[config.mk]
export PLATFORM = ihp-sg13g2
export DESIGN_NAME = line_window_buf
export DESIGN_NICKNAME = d
export VERILOG_FILES = /design/src/rtl/line_window_buf.sv
export SDC_FILE = /design/constraint.sdc
export NUM_CORES = 2
export LEC_CHECK = 0
export ABC_AREA = 1
export BUFFER_PORTS_ARGS = -buffer_cell sg13g2_buf_2
export CAP_MARGIN = 0
export CORE_MARGIN = 20
export CORE_UTILIZATION = 50
export CTS_CLUSTER_DIAMETER = 60
export DETAILED_ROUTE_END_ITERATION = 16
export GPL_TIMING_DRIVEN = 0
export PLACE_DENSITY = 0.68
export SKIP_LAST_GASP = 1
export SYNTH_ARGS = -nofsm -noshare
export SYNTH_HDL_FRONTEND = slang
export SYNTH_SLANG_ARGS = --single-unit
[constraint.sdc]
create_clock -name clk -period 2.3 [get_ports clk]
set_clock_uncertainty 0.15 [all_clocks]
set_input_delay 0.115 -clock clk [delete_from_list [all_inputs] [get_ports clk]]
set_output_delay 0.115 -clock clk [all_outputs]
set_load 0.05 [all_outputs]
[src/rtl/line_window_buf.sv]
// Sliding window column over ROWS raster lines built from cascaded one-line circular delay lines.
// Outputs registered 1 clk after each accepted pixel; din_valid low stalls all state (no output backpressure).
module line_window_buf #(
    parameter int DATA_W   = 1,
    parameter int LINE_LEN = 640,
    parameter int ROWS     = 3
) (
    input  logic                        clk,
    input  logic                        rst_n,
    input  logic                        sof,
    input  logic                        din_valid,
    input  logic [DATA_W-1:0]           din,
    output logic [ROWS*DATA_W-1:0]      col_out,
    output logic                        col_valid,
    output logic [$clog2(LINE_LEN)-1:0] col_x,
    output logic [15:0]                 row_y
);

    localparam int PW = $clog2(LINE_LEN);
    localparam int NL = ROWS - 1;

    logic [DATA_W-1:0]      mem [NL][LINE_LEN];
    logic [DATA_W-1:0]      tap [NL];

    logic [PW-1:0]          ptr;
    logic [15:0]            line_cnt;
    logic [NL-1:0]          mask;

    logic [PW-1:0]          rd_ptr;
    logic [15:0]            cur_line;
    logic [NL-1:0]          cur_mask;
    logic                   last_col;
    logic [PW-1:0]          ptr_nxt;
    logic [15:0]            line_nxt;
    logic [NL-1:0]          mask_nxt;
    logic [ROWS*DATA_W-1:0] col_nxt;

    // sof takes effect on the same cycle, so a coincident pixel lands at column 0 of line 0
    always_comb begin
        rd_ptr   = sof ? '0 : ptr;
        cur_line = sof ? '0 : line_cnt;
        cur_mask = sof ? '0 : mask;
        last_col = (rd_ptr == PW'(LINE_LEN - 1));
        ptr_nxt  = last_col ? '0 : rd_ptr + 1'b1;
        line_nxt = cur_line;
        mask_nxt = cur_mask;
        if (last_col) begin
            if (cur_line != 16'hFFFF) begin
                line_nxt = cur_line + 16'd1;
            end
            mask_nxt = NL'({cur_mask, 1'b1});
        end
    end

    // Combinational read of the pre-write word gives read-before-write on a shared address
    always_comb begin
        for (int k = 0; k < NL; k++) begin
            tap[k] = mem[k][rd_ptr];
        end
    end

    // Fill mask hides stale RAM contents from earlier frames
    always_comb begin
        col_nxt                = '0;
        col_nxt[DATA_W-1:0]    = din;
        for (int k = 1; k < ROWS; k++) begin
            if (cur_mask[k-1]) begin
                col_nxt[k*DATA_W +: DATA_W] = tap[k-1];
            end
        end
    end

    always_ff @(posedge clk) begin
        if (din_valid) begin
            mem[0][rd_ptr] <= din;
            for (int k = 1; k < NL; k++) begin
                mem[k][rd_ptr] <= tap[k-1];
            end
        end
    end

    always_ff @(posedge clk or negedge rst_n) begin
        if (!rst_n) begin
            ptr       <= '0;
            line_cnt  <= '0;
            mask      <= '0;
            col_out   <= '0;
            col_valid <= 1'b0;
            col_x     <= '0;
            row_y     <= '0;
        end else begin
            col_valid <= 1'b0;
            if (din_valid) begin
                ptr       <= ptr_nxt;
                line_cnt  <= line_nxt;
                mask      <= mask_nxt;
                col_out   <= col_nxt;
                col_valid <= (cur_line >= 16'(NL));
                col_x     <= rd_ptr;
                row_y     <= cur_line;
            end else if (sof) begin
                ptr      <= '0;
                line_cnt <= '0;
                mask     <= '0;
            end
        end
    end

endmodule

[ihp-sg13g2_excerpts/config.mk]
# From ihp-sg13g2/config.mk (excerpt)
# A value set with ?= is a default, which the design's own settings replace.
export DONT_USE_CELLS += \
sg13g2_lgcp_1 \
sg13g2_sighold \
sg13g2_slgcp_1 \
sg13g2_dfrbp_2
export MIN_ROUTING_LAYER    ?= Metal2
export MAX_ROUTING_LAYER    ?= Metal5
[ihp-sg13g2_excerpts/tech.lef]
# From ihp-sg13g2/lef/sg13g2_tech.lef (excerpt)
LAYER Metal1
  TYPE ROUTING ;
  DIRECTION HORIZONTAL ;
  PITCH 0.42 ;
  WIDTH 0.16 ;
END Metal1
LAYER Metal2
  TYPE ROUTING ;
  DIRECTION VERTICAL ;
  PITCH 0.48 ;
  WIDTH 0.20 ;
END Metal2
LAYER Metal3
  TYPE ROUTING ;
  DIRECTION HORIZONTAL ;
  PITCH 0.42 ;
  WIDTH 0.20 ;
END Metal3
LAYER Metal4
  TYPE ROUTING ;
  DIRECTION VERTICAL ;
  PITCH 0.48 ;
  WIDTH 0.20 ;
END Metal4
LAYER Metal5
  TYPE ROUTING ;
  DIRECTION HORIZONTAL ;
  PITCH 0.42 ;
  WIDTH 0.20 ;
END Metal5
# From ihp-sg13g2/lef/sg13g2_stdcell.lef (excerpt)
SITE CoreSite
  CLASS CORE ;
  SIZE 0.48 BY 3.78 ;
END CoreSite
[ihp-sg13g2_excerpts/setRC.tcl]
# From ihp-sg13g2/setRC.tcl (excerpt)
# kohm/um and pF/um, for estimates until the routed wires are extracted.
set_layer_rc -layer Metal2 -resistance 2.53519E-03 -capacitance 1.69121E-04
set_layer_rc -layer Metal3 -resistance 1.54329E-03 -capacitance 1.82832E-04
set_layer_rc -layer Metal4 -resistance 6.31424E-04 -capacitance 1.66454E-04
set_layer_rc -layer Metal5 -resistance 6.84051E-04 -capacitance 8.57431E-05
set_wire_rc -signal -resistance 2.07259E-03 -capacitance 1.73072E-04
set_wire_rc -clock -resistance 2.48603E-03 -capacitance 1.44812E-04
[ihp-sg13g2_excerpts/cells.lib]
/* Parts of the Liberty data used for synthesis and timing (excerpt, values as in the source). It
   holds, for a selection of cell families, the type with the most instances after synthesis. It
   also covers part of the worst setup path after synthesis. Some of that path's arcs have their
   delay table, with only the index points near the path's slews and loads. Of an arc's conditions,
   only those that set its delay on the path are kept. The other tables are samples, cut to their
   first index points. Everything else is left out. */
/* ihp-sg13g2/lib/sg13g2_stdcell_typ_1p20V_25C.lib */
library (sg13g2_stdcell_typ_1p20V_25C) {
  delay_model : table_lookup;
  capacitive_load_unit (1,pf);
  leakage_power_unit : "1pW";
  time_unit : "1ns";
  voltage_unit : "1V";
  input_threshold_pct_fall : 50;
  input_threshold_pct_rise : 50;
  nom_temperature : 25;
  nom_voltage : 1.2;
  output_threshold_pct_fall : 50;
  output_threshold_pct_rise : 50;
  slew_lower_threshold_pct_fall : 20;
  slew_lower_threshold_pct_rise : 20;
  slew_upper_threshold_pct_fall : 80;
  slew_upper_threshold_pct_rise : 80;
  operating_conditions (sg13g2_stdcell_typ_1p20V_25C) {
    process : 1;
    temperature : 25;
    voltage : 1.2;
  }
  power_lut_template (POWER_7x7ds1) {
    variable_1 : input_transition_time;
    variable_2 : total_output_net_capacitance;
  }
  lu_table_template (TIMING_DELAY_7x7ds1) {
    variable_1 : input_net_transition;
    variable_2 : total_output_net_capacitance;
  }
  power_lut_template (passive_POWER_7x1ds1) {
    variable_1 : input_transition_time;
  }
  cell (sg13g2_a21oi_1) {
    area : 9.072;
    cell_leakage_power : 114.477;
    pin (Y) {
      direction : "output";
      function : "!((A1*A2)+B1)";
    }
    pin (A1) {
      direction : "input";
      capacitance : 0.00301392;
      rise_capacitance : 0.00298592;
      fall_capacitance : 0.00304192;
    }
    pin (A2) {
      direction : "input";
      capacitance : 0.00304949;
      rise_capacitance : 0.00309582;
      fall_capacitance : 0.00300316;
    }
    pin (B1) {
      direction : "input";
      capacitance : 0.00287829;
      rise_capacitance : 0.0029488;
      fall_capacitance : 0.00280779;
    }
  }
  cell (sg13g2_a22oi_1) {
    area : 10.8486;
    pin (Y) {
      direction : "output";
      function : "!((A1*A2)+(B1*B2))";
      timing () {
        related_pin : "A1";
        timing_sense : negative_unate;
        timing_type : combinational;
        when : "(A2 * B1)";
        cell_rise (TIMING_DELAY_7x7ds1) {
          index_1 ("0.0186, 0.0966");
          index_2 ("0.001, 0.0234");
          values ( \
            "0.0540753, 0.18555", \
            "0.082028, 0.218856" \
          );
        }
      }
    }
    pin (A1) {
      direction : "input";
      capacitance : 0.00310361;
      rise_capacitance : 0.00308057;
      fall_capacitance : 0.00312665;
    }
    pin (A2) {
      direction : "input";
      capacitance : 0.00309569;
      rise_capacitance : 0.00314706;
      fall_capacitance : 0.00304433;
    }
    pin (B1) {
      direction : "input";
      capacitance : 0.00303787;
      rise_capacitance : 0.00317505;
      fall_capacitance : 0.0029007;
    }
    pin (B2) {
      direction : "input";
      capacitance : 0.00301539;
      rise_capacitance : 0.00307879;
      fall_capacitance : 0.002952;
    }
  }
  cell (sg13g2_buf_2) {
    area : 9.072;
    pin (X) {
      direction : "output";
      function : "A";
      timing () {
        related_pin : "A";
        timing_sense : positive_unate;
        timing_type : combinational;
        cell_fall (TIMING_DELAY_7x7ds1) {
          index_1 ("0.0186, 0.0966");
          index_2 ("0.001, 0.0468, 0.078");
          values ( \
            "0.0610477, 0.122568, 0.157706", \
            "0.0973287, 0.160149, 0.195372" \
          );
        }
      }
    }
    pin (A) {
      direction : "input";
      capacitance : 0.00261926;
      rise_capacitance : 0.002663;
      fall_capacitance : 0.00257552;
    }
  }
  cell (sg13g2_dfrbpq_1) {
    area : 48.9888;
    cell_leakage_power : 510.516;
    pin (Q) {
      direction : "output";
      function : "IQ";
      timing () {
        related_pin : "CLK";
        timing_sense : non_unate;
        timing_type : rising_edge;
        cell_fall (TIMING_DELAY_7x7ds1) {
          index_1 ("0.0186, 0.0966, 0.174");
          index_2 ("0.001, 0.0234");
          values ( \
            "0.154285, 0.209118", \
            "0.191894, 0.246853", \
            "0.217177, 0.272107" \
          );
        }
      }
    }
    pin (CLK) {
      direction : "input";
      capacitance : 0.00276968;
      rise_capacitance : 0.00296935;
      fall_capacitance : 0.00253673;
      internal_power () {
        rise_power (passive_POWER_7x1ds1) {
          index_1 ("0.0186, 0.0966, 0.174");
          values ( \
            "0.0110468, 0.0106605, 0.0106869" \
          );
        }
      }
    }
    pin (D) {
      direction : "input";
      capacitance : 0.00141962;
      rise_capacitance : 0.00140953;
      fall_capacitance : 0.00142972;
    }
    pin (RESET_B) {
      direction : "input";
      capacitance : 0.00508666;
      rise_capacitance : 0.00509659;
      fall_capacitance : 0.00507838;
    }
    ff (IQ,IQN) {
      clear : "RESET_B'";
      clocked_on : "CLK";
      next_state : "D";
    }
  }
  cell (sg13g2_nand2_1) {
    area : 7.2576;
    cell_leakage_power : 81.2456;
    pin (Y) {
      direction : "output";
      function : "!(A*B)";
      internal_power () {
        related_pin : "B";
        rise_power (POWER_7x7ds1) {
          index_1 ("0.0186, 0.0966");
          index_2 ("0.001, 0.0234, 0.039");
          values ( \
            "0.00191815, 0.00206323, 0.00203896", \
            "0.00176814, 0.00192937, 0.00193448" \
          );
        }
      }
    }
    pin (A) {
      direction : "input";
      capacitance : 0.00288593;
      rise_capacitance : 0.00292764;
      fall_capacitance : 0.00284422;
    }
    pin (B) {
      direction : "input";
      capacitance : 0.00297812;
      rise_capacitance : 0.00309603;
      fall_capacitance : 0.0028602;
    }
  }
  cell (sg13g2_nand3_1) {
    area : 9.072;
    pin (Y) {
      direction : "output";
      function : "!(A*B*C)";
      timing () {
        related_pin : "A";
        timing_sense : negative_unate;
        timing_type : combinational;
        cell_rise (TIMING_DELAY_7x7ds1) {
          index_1 ("0.0186, 0.0966");
          index_2 ("0.001, 0.0234");
          values ( \
            "0.0256186, 0.0893872", \
            "0.0492942, 0.132368" \
          );
        }
      }
    }
    pin (A) {
      direction : "input";
      capacitance : 0.00287977;
      rise_capacitance : 0.00291574;
      fall_capacitance : 0.0028438;
    }
    pin (B) {
      direction : "input";
      capacitance : 0.00300949;
      rise_capacitance : 0.00311491;
      fall_capacitance : 0.00290407;
    }
    pin (C) {
      direction : "input";
      capacitance : 0.00297917;
      rise_capacitance : 0.00310025;
      fall_capacitance : 0.00285809;
    }
  }
  cell (sg13g2_nor2_1) {
    area : 7.2576;
    cell_leakage_power : 82.9235;
    pin (Y) {
      direction : "output";
      function : "!(A+B)";
    }
    pin (A) {
      direction : "input";
      capacitance : 0.00304068;
      rise_capacitance : 0.00301218;
      fall_capacitance : 0.00306918;
    }
    pin (B) {
      direction : "input";
      capacitance : 0.00291906;
      rise_capacitance : 0.00299277;
      fall_capacitance : 0.00284534;
    }
  }
  cell (sg13g2_nor4_1) {
    area : 10.8864;
    pin (Y) {
      direction : "output";
      function : "!(A+B+C+D)";
      timing () {
        related_pin : "A";
        timing_sense : negative_unate;
        timing_type : combinational;
        cell_rise (TIMING_DELAY_7x7ds1) {
          index_1 ("0.0186, 0.0966, 0.174");
          index_2 ("0.001, 0.0234");
          values ( \
            "0.11587, 0.382602", \
            "0.141161, 0.408673", \
            "0.158012, 0.427982" \
          );
        }
      }
    }
    pin (A) {
      direction : "input";
      capacitance : 0.00298675;
      rise_capacitance : 0.0029524;
      fall_capacitance : 0.00302109;
    }
    pin (B) {
      direction : "input";
      capacitance : 0.003003;
      rise_capacitance : 0.00299387;
      fall_capacitance : 0.00301212;
    }
    pin (C) {
      direction : "input";
      capacitance : 0.00297233;
      rise_capacitance : 0.00298617;
      fall_capacitance : 0.00295848;
    }
    pin (D) {
      direction : "input";
      capacitance : 0.00283259;
      rise_capacitance : 0.00292446;
      fall_capacitance : 0.00274073;
    }
  }
}
Cells and area after synthesis, for the excerpt's cell types
{ "synth_cells_by_type": {"columns": ["lib_cell", "n", "total_area_um2"], "rows": [
  ["nand2_1", 1669, 12112.9],
  ["dfrbpq_1", 1338, 65547.0],
  ["nor2_1", 1290, 9362.3],
  ["a21oi_1", 684, 6205.2],
  ["a22oi_1", 500, 5424.3],
  ["buf_2", 97, 880.0],
  ["nand3_1", 91, 825.6],
  ["nor4_1", 18, 196.0],
  ["types not in the excerpt (24)", 1888, 20856.5],
  ["total", 7575, 121409.8]
]} }

Worst setup path after synthesis, arc by arc
Ideal clock, no wire load.
{ "synth_launch": {"path_kind": "flip-flop to flip-flop", "launch_clk_at_ns": 0.0000} }
{ "synth_path_arcs": {"columns": ["lib_cell", "pins", "edge_in_out", "input_transition_ns", "output_load_pF", "arc_delay_ns", "out_arrival_ns"], "rows": [
  ["dfrbpq_1", "CLK to Q", "rise to fall", 0.0000, 0.0026, 0.1492, 0.1492],
  ["buf_2", "A to X", "fall to fall", 0.0190, 0.0202, 0.0870, 0.2362],
  ["nand2_1", "B to Y", "fall to rise", 0.0435, 0.0087, 0.0586, 0.2948],
  ["buf_8", "A to X", "rise to rise", 0.0527, 0.0218, 0.0806, 0.3754],
  ["nor2_1", "B to Y", "rise to fall", 0.0260, 0.0084, 0.0419, 0.4173],
  ["buf_8", "A to X", "fall to fall", 0.0401, 0.0312, 0.0840, 0.5012],
  ["buf_8", "A to X", "fall to fall", 0.0279, 0.0426, 0.0821, 0.5834],
  ["buf_8", "A to X", "fall to fall", 0.0316, 0.0366, 0.0818, 0.6652],
  ["buf_8", "A to X", "fall to fall", 0.0296, 0.0311, 0.0789, 0.7441],
  ["a22oi_1", "A1 to Y", "fall to rise", 0.0275, 0.0030, 0.0690, 0.8130],
  ["a21oi_1", "A1 to Y", "rise to fall", 0.0667, 0.0030, 0.0667, 0.8798],
  ["nor4_1", "A to Y", "fall to rise", 0.0467, 0.0031, 0.1500, 1.0298],
  ["a21oi_1", "A2 to Y", "rise to fall", 0.1171, 0.0022, 0.0832, 1.1130],
  ["nand3b_1", "A_N to Y", "fall to fall", 0.0509, 0.0028, 0.1006, 1.2135],
  ["nand3_1", "A to Y", "fall to rise", 0.0544, 0.0029, 0.0427, 1.2562],
  ["nand3_1", "A to Y", "rise to fall", 0.0358, 0.0084, 0.0955, 1.3517],
  ["buf_8", "A to X", "fall to fall", 0.0949, 0.0337, 0.1111, 1.4628],
  ["buf_8", "A to X", "fall to fall", 0.0305, 0.0541, 0.0875, 1.5503],
  ["buf_8", "A to X", "fall to fall", 0.0359, 0.0590, 0.0918, 1.6421],
  ["buf_8", "A to X", "fall to fall", 0.0378, 0.0284, 0.0819, 1.7240],
  ["nand2_1", "A to Y", "fall to rise", 0.0268, 0.0029, 0.0306, 1.7546],
  ["nand2_1", "A to Y", "rise to fall", 0.0338, 0.0014, 0.0365, 1.7911]
]} }
{ "synth_capture": {"arrival_ns": 1.7911, "required_ns": 2.0293, "path_slack_ns": 0.2383} }

==> flow_summary.toml <==
[logic_synthesis]
synth_top_cell_by_area = "dfrbpq_1"
synthDistinctLibCells = 32
yosysSeqAreaShare = 0.540
synth_top_area_frac = 0.540
synth_seq_cells = 1338
synthCells = 7575
yosys_warnings = 1
synth_top_cells_by_area = "dfrbpq_1 54%, nand2_1 10%, nor2_1 7.7%, a21oi_1 5.1%, o21ai_1 4.9%"
syn_area_um2 = 121000
syn_area_per_cell_um2 = 16.0

[die]
ioPinCount = 35
die-area_um2 = 284000
initial_utilization = 0.506
rows = 129
n_tap_cell = 0
die_h_um = 533
die_x_um = 533
design.core.area_um2 = 240000

[global_route]
grt_pass1_vias = 64109
grt_most_used_layer = "Metal2"
grt_use_metal3 = 0.405
grt_pass1_wl_um = 743000
grt_usage = 0.259
grt_use_metal4 = 0.125
grt_max_degree = 17
overflow = 0
antenna_found_initial = 13
grtUsagemetal2 = 0.478

[layout]
drive_gt1_frac = 0.148
area_growth_pct = 30.7
layout.nets = 9877
fill_cells = 11379

[hold_path]
hp-start = "mem[0][520]$_DFFE_PP_"
min_path_type = "register to register"
min_to = "mem[0][520]$_DFFE_PP_"
holdPathStages = 2

[timing]
holdWs_ns = 0.138
tightest_slew_ns = 0.897
final_max_slew_viol_count = 0
period_share = 1.44
max_freq_ghz = 0.301
rsz0062_at_grt = "yes"
drv_fanout = 4
timing.final.hold_violations = 0
setup_violations = 1283
slew_headroom = 0.642
setup_ws_ns = -1.02
min_period_ns = 3.32

[setup_path]
worstReg2RegEnd = "col_out[2]$_DFFE_PN0P_"
path_class = "register to register"
cp.required_ns = 2.48
worstPathMaxFanout = 8
r2r-start = "ptr[2]$_DFF_PN0_"
r2r_setup_slack_ns = -1.02
startpoint_type = "register"
timing.critical_path.to_type = "register"
crit_arrival_ns = 3.50
reg2reg_depth = 22

[run]
drv_cap = 0

[route]
via_per_inst = 7.52
drcViolationCount = 0
ant_nets = 0
num_vias = 74880
wl_um = 596000
dr.pass1.iters = 6
first_iter_violations = 12519
post_drt_wl_per_cell_um = 59.8

[clock_network]
clock_tree.buffer_depth = 4
cts-buffers-inserted = 233
cts.sinks = 1338
clk_pin_slew_worst_paths_ns = 0.02
root_buffer = "buf_16"
h-tree-depth = 5
clkLatencyLatePin_ns = 0.45
cts_tree = "built"

[pwr]
ir_worst_vdd_mv = 43.5
cellPowerDensity_nw_per_um2 = 414
power_leakage_nw = 6330
finalPower_w = 0.0658

[placement]
dp.final_hpwl_um = 458000
port_buffers = 31
gp_congestion = 0.649

[outcome]
status = "complete, but fails checks"
failed_checks = "max-fanout violations, negative setup slack"
-- worst max-delay path, cell delays in order, from the launching register on --
cell,delay [ns]
dfrbpq_1,0.18
buf_4,0.14
inv_4,0.08
nor2_2,0.15
inv_4,0.09
buf_8,0.12
nor2_1,0.10
buf_8,0.12
buf_1,0.21
buf_1,0.50
nand2_1,0.13
nand2_1,0.08
nor2_1,0.04
nand3_1,0.08
nand3_1,0.29
nand2_2,0.18
nand2_1,0.10
nor2b_1,0.09
nor2b_1,0.09
nand2_2,0.07
nand2_2,0.07
nand2_2,0.06
nand2_2,0.03
-- worst max path at each step --
stage,from,to,slack (ns),cells after the start
detailed placement,ptr[3]$_DFF_PN0_,mem[0][982]$_DFFE_PP_,-4.31,22
global route,ptr[0]$_DFF_PN0_,col_out[2]$_DFFE_PN0P_,-0.97,32
global placement,ptr[3]$_DFF_PN0_,mem[0][886]$_DFFE_PP_,-1.61,16
floorplan,ptr[1]$_DFF_PN0_,mem[0][865]$_DFFE_PP_,0.24,21
finish,ptr[2]$_DFF_PN0_,col_out[2]$_DFFE_PN0P_,-1.02,22
CTS,ptr[1]$_DFF_PN0_,mem[0][914]$_DFFE_PP_,-0.79,25
-- cells in the final DEF (no fill, tap or decap), drive strengths merged, types with 20 or more instances in the layout --
master	n
inv	264
nor4	20
nor3	23
a22oi	500
buf	1624
nand2	1673
nor2	1314
dfrbpq	1338
o21ai	660
mux2	249
tiehi	1280
nor2b	162
nand3	91
a21oi	684
and2	20
-- sequential cells by signal, summed over array words and instances (netlist names) --
name       count
col_x         10
col_out        3
line_cnt      16
mask           2
row_y         16
mem         1280
col_valid      1
ptr           10
-- timing repair --
item	in CTS	in global routing
hold endpoints to repair	48	0
setup buffers	124	49
pin swaps	79	47
setup endpoints to repair	1304	1291
hold buffers	12	0
gates resized for setup	1103	343
-- through the flow --
step                      utilization  TNS [ns]  worst slack [ns]  instance area [um2]  instances
after global routing            0.661   -832.77            -0.970               159000       9956
after global placement          0.545  -1085.50             -1.61               131000       8885
after floorplan                     -         0             0.238               131000       8854
after detailed placement        0.563  -3305.06             -4.31               135000       9459
final                           0.661   -863.74             -1.02               159000       9961
after CTS                       0.648   -750.55            -0.794               156000       9895
-- cell usage after synthesis, drive strengths merged --
cell type,n
nand2,1673
dfrbpq,1338
nor2,1314
a21oi,684
o21ai,660
buf,597
a22oi,500
mux2,249
inv,214
nor2b,162
nand3,91
nor3,23
and2,20
nor4,20
nand4,8
nand2b,7
xnor2,7
a221oi,3
a21o,2
and3,1
nand3b,1
tiehi,1
-- layout make-up --
class,count,area [um2],share of cell area
Antenna cell,18,98.0,0.000617
Clock inverter,50,334,0.00210
Clock buffer,256,11300,0.0714
Multi-Input combinational cell,5425,48500,0.305
Sequential cell,1338,65600,0.413
Inverter,214,1460,0.00920
Tie cell,1280,9290,0.0585
Timing Repair Buffer,790,12500,0.0787
Buffer,590,9670,0.0610
-- power breakdown --
group,switching (W),internal [W]
combinational,0.00612,0.00367
sequential,0.0000827,0.0318
clock,0.00821,0.0159
-- metal layers --
metal / routed length, um / up-vias
Metal1: - / 29813
Metal2: 185000 / 34006
Metal3: 241000 / 8905
Metal4: 128000 / 2156
Metal5: 40800 / -
-- logic make-up (layout without fill, tap and decap cells) --
kind of cell / Yosys count / count (layout) / share of synthesized area
AND/OR/NAND/NOR: 3320 / 3320 / 0.205
flip-flops: 1338 / 1338 / 0.540
XOR/XNOR: 7 / 7 / 0.000837
multiplexers: 249 / 249 / 0.0372
buffers and inverters: 811 / 1900 / 0.0712
other: 1 / 1298 / 0.0000598
AO/OA/AOI/OAI: 1849 / 1849 / 0.146
No activity file was read; power rests on OpenSTA's default activity.
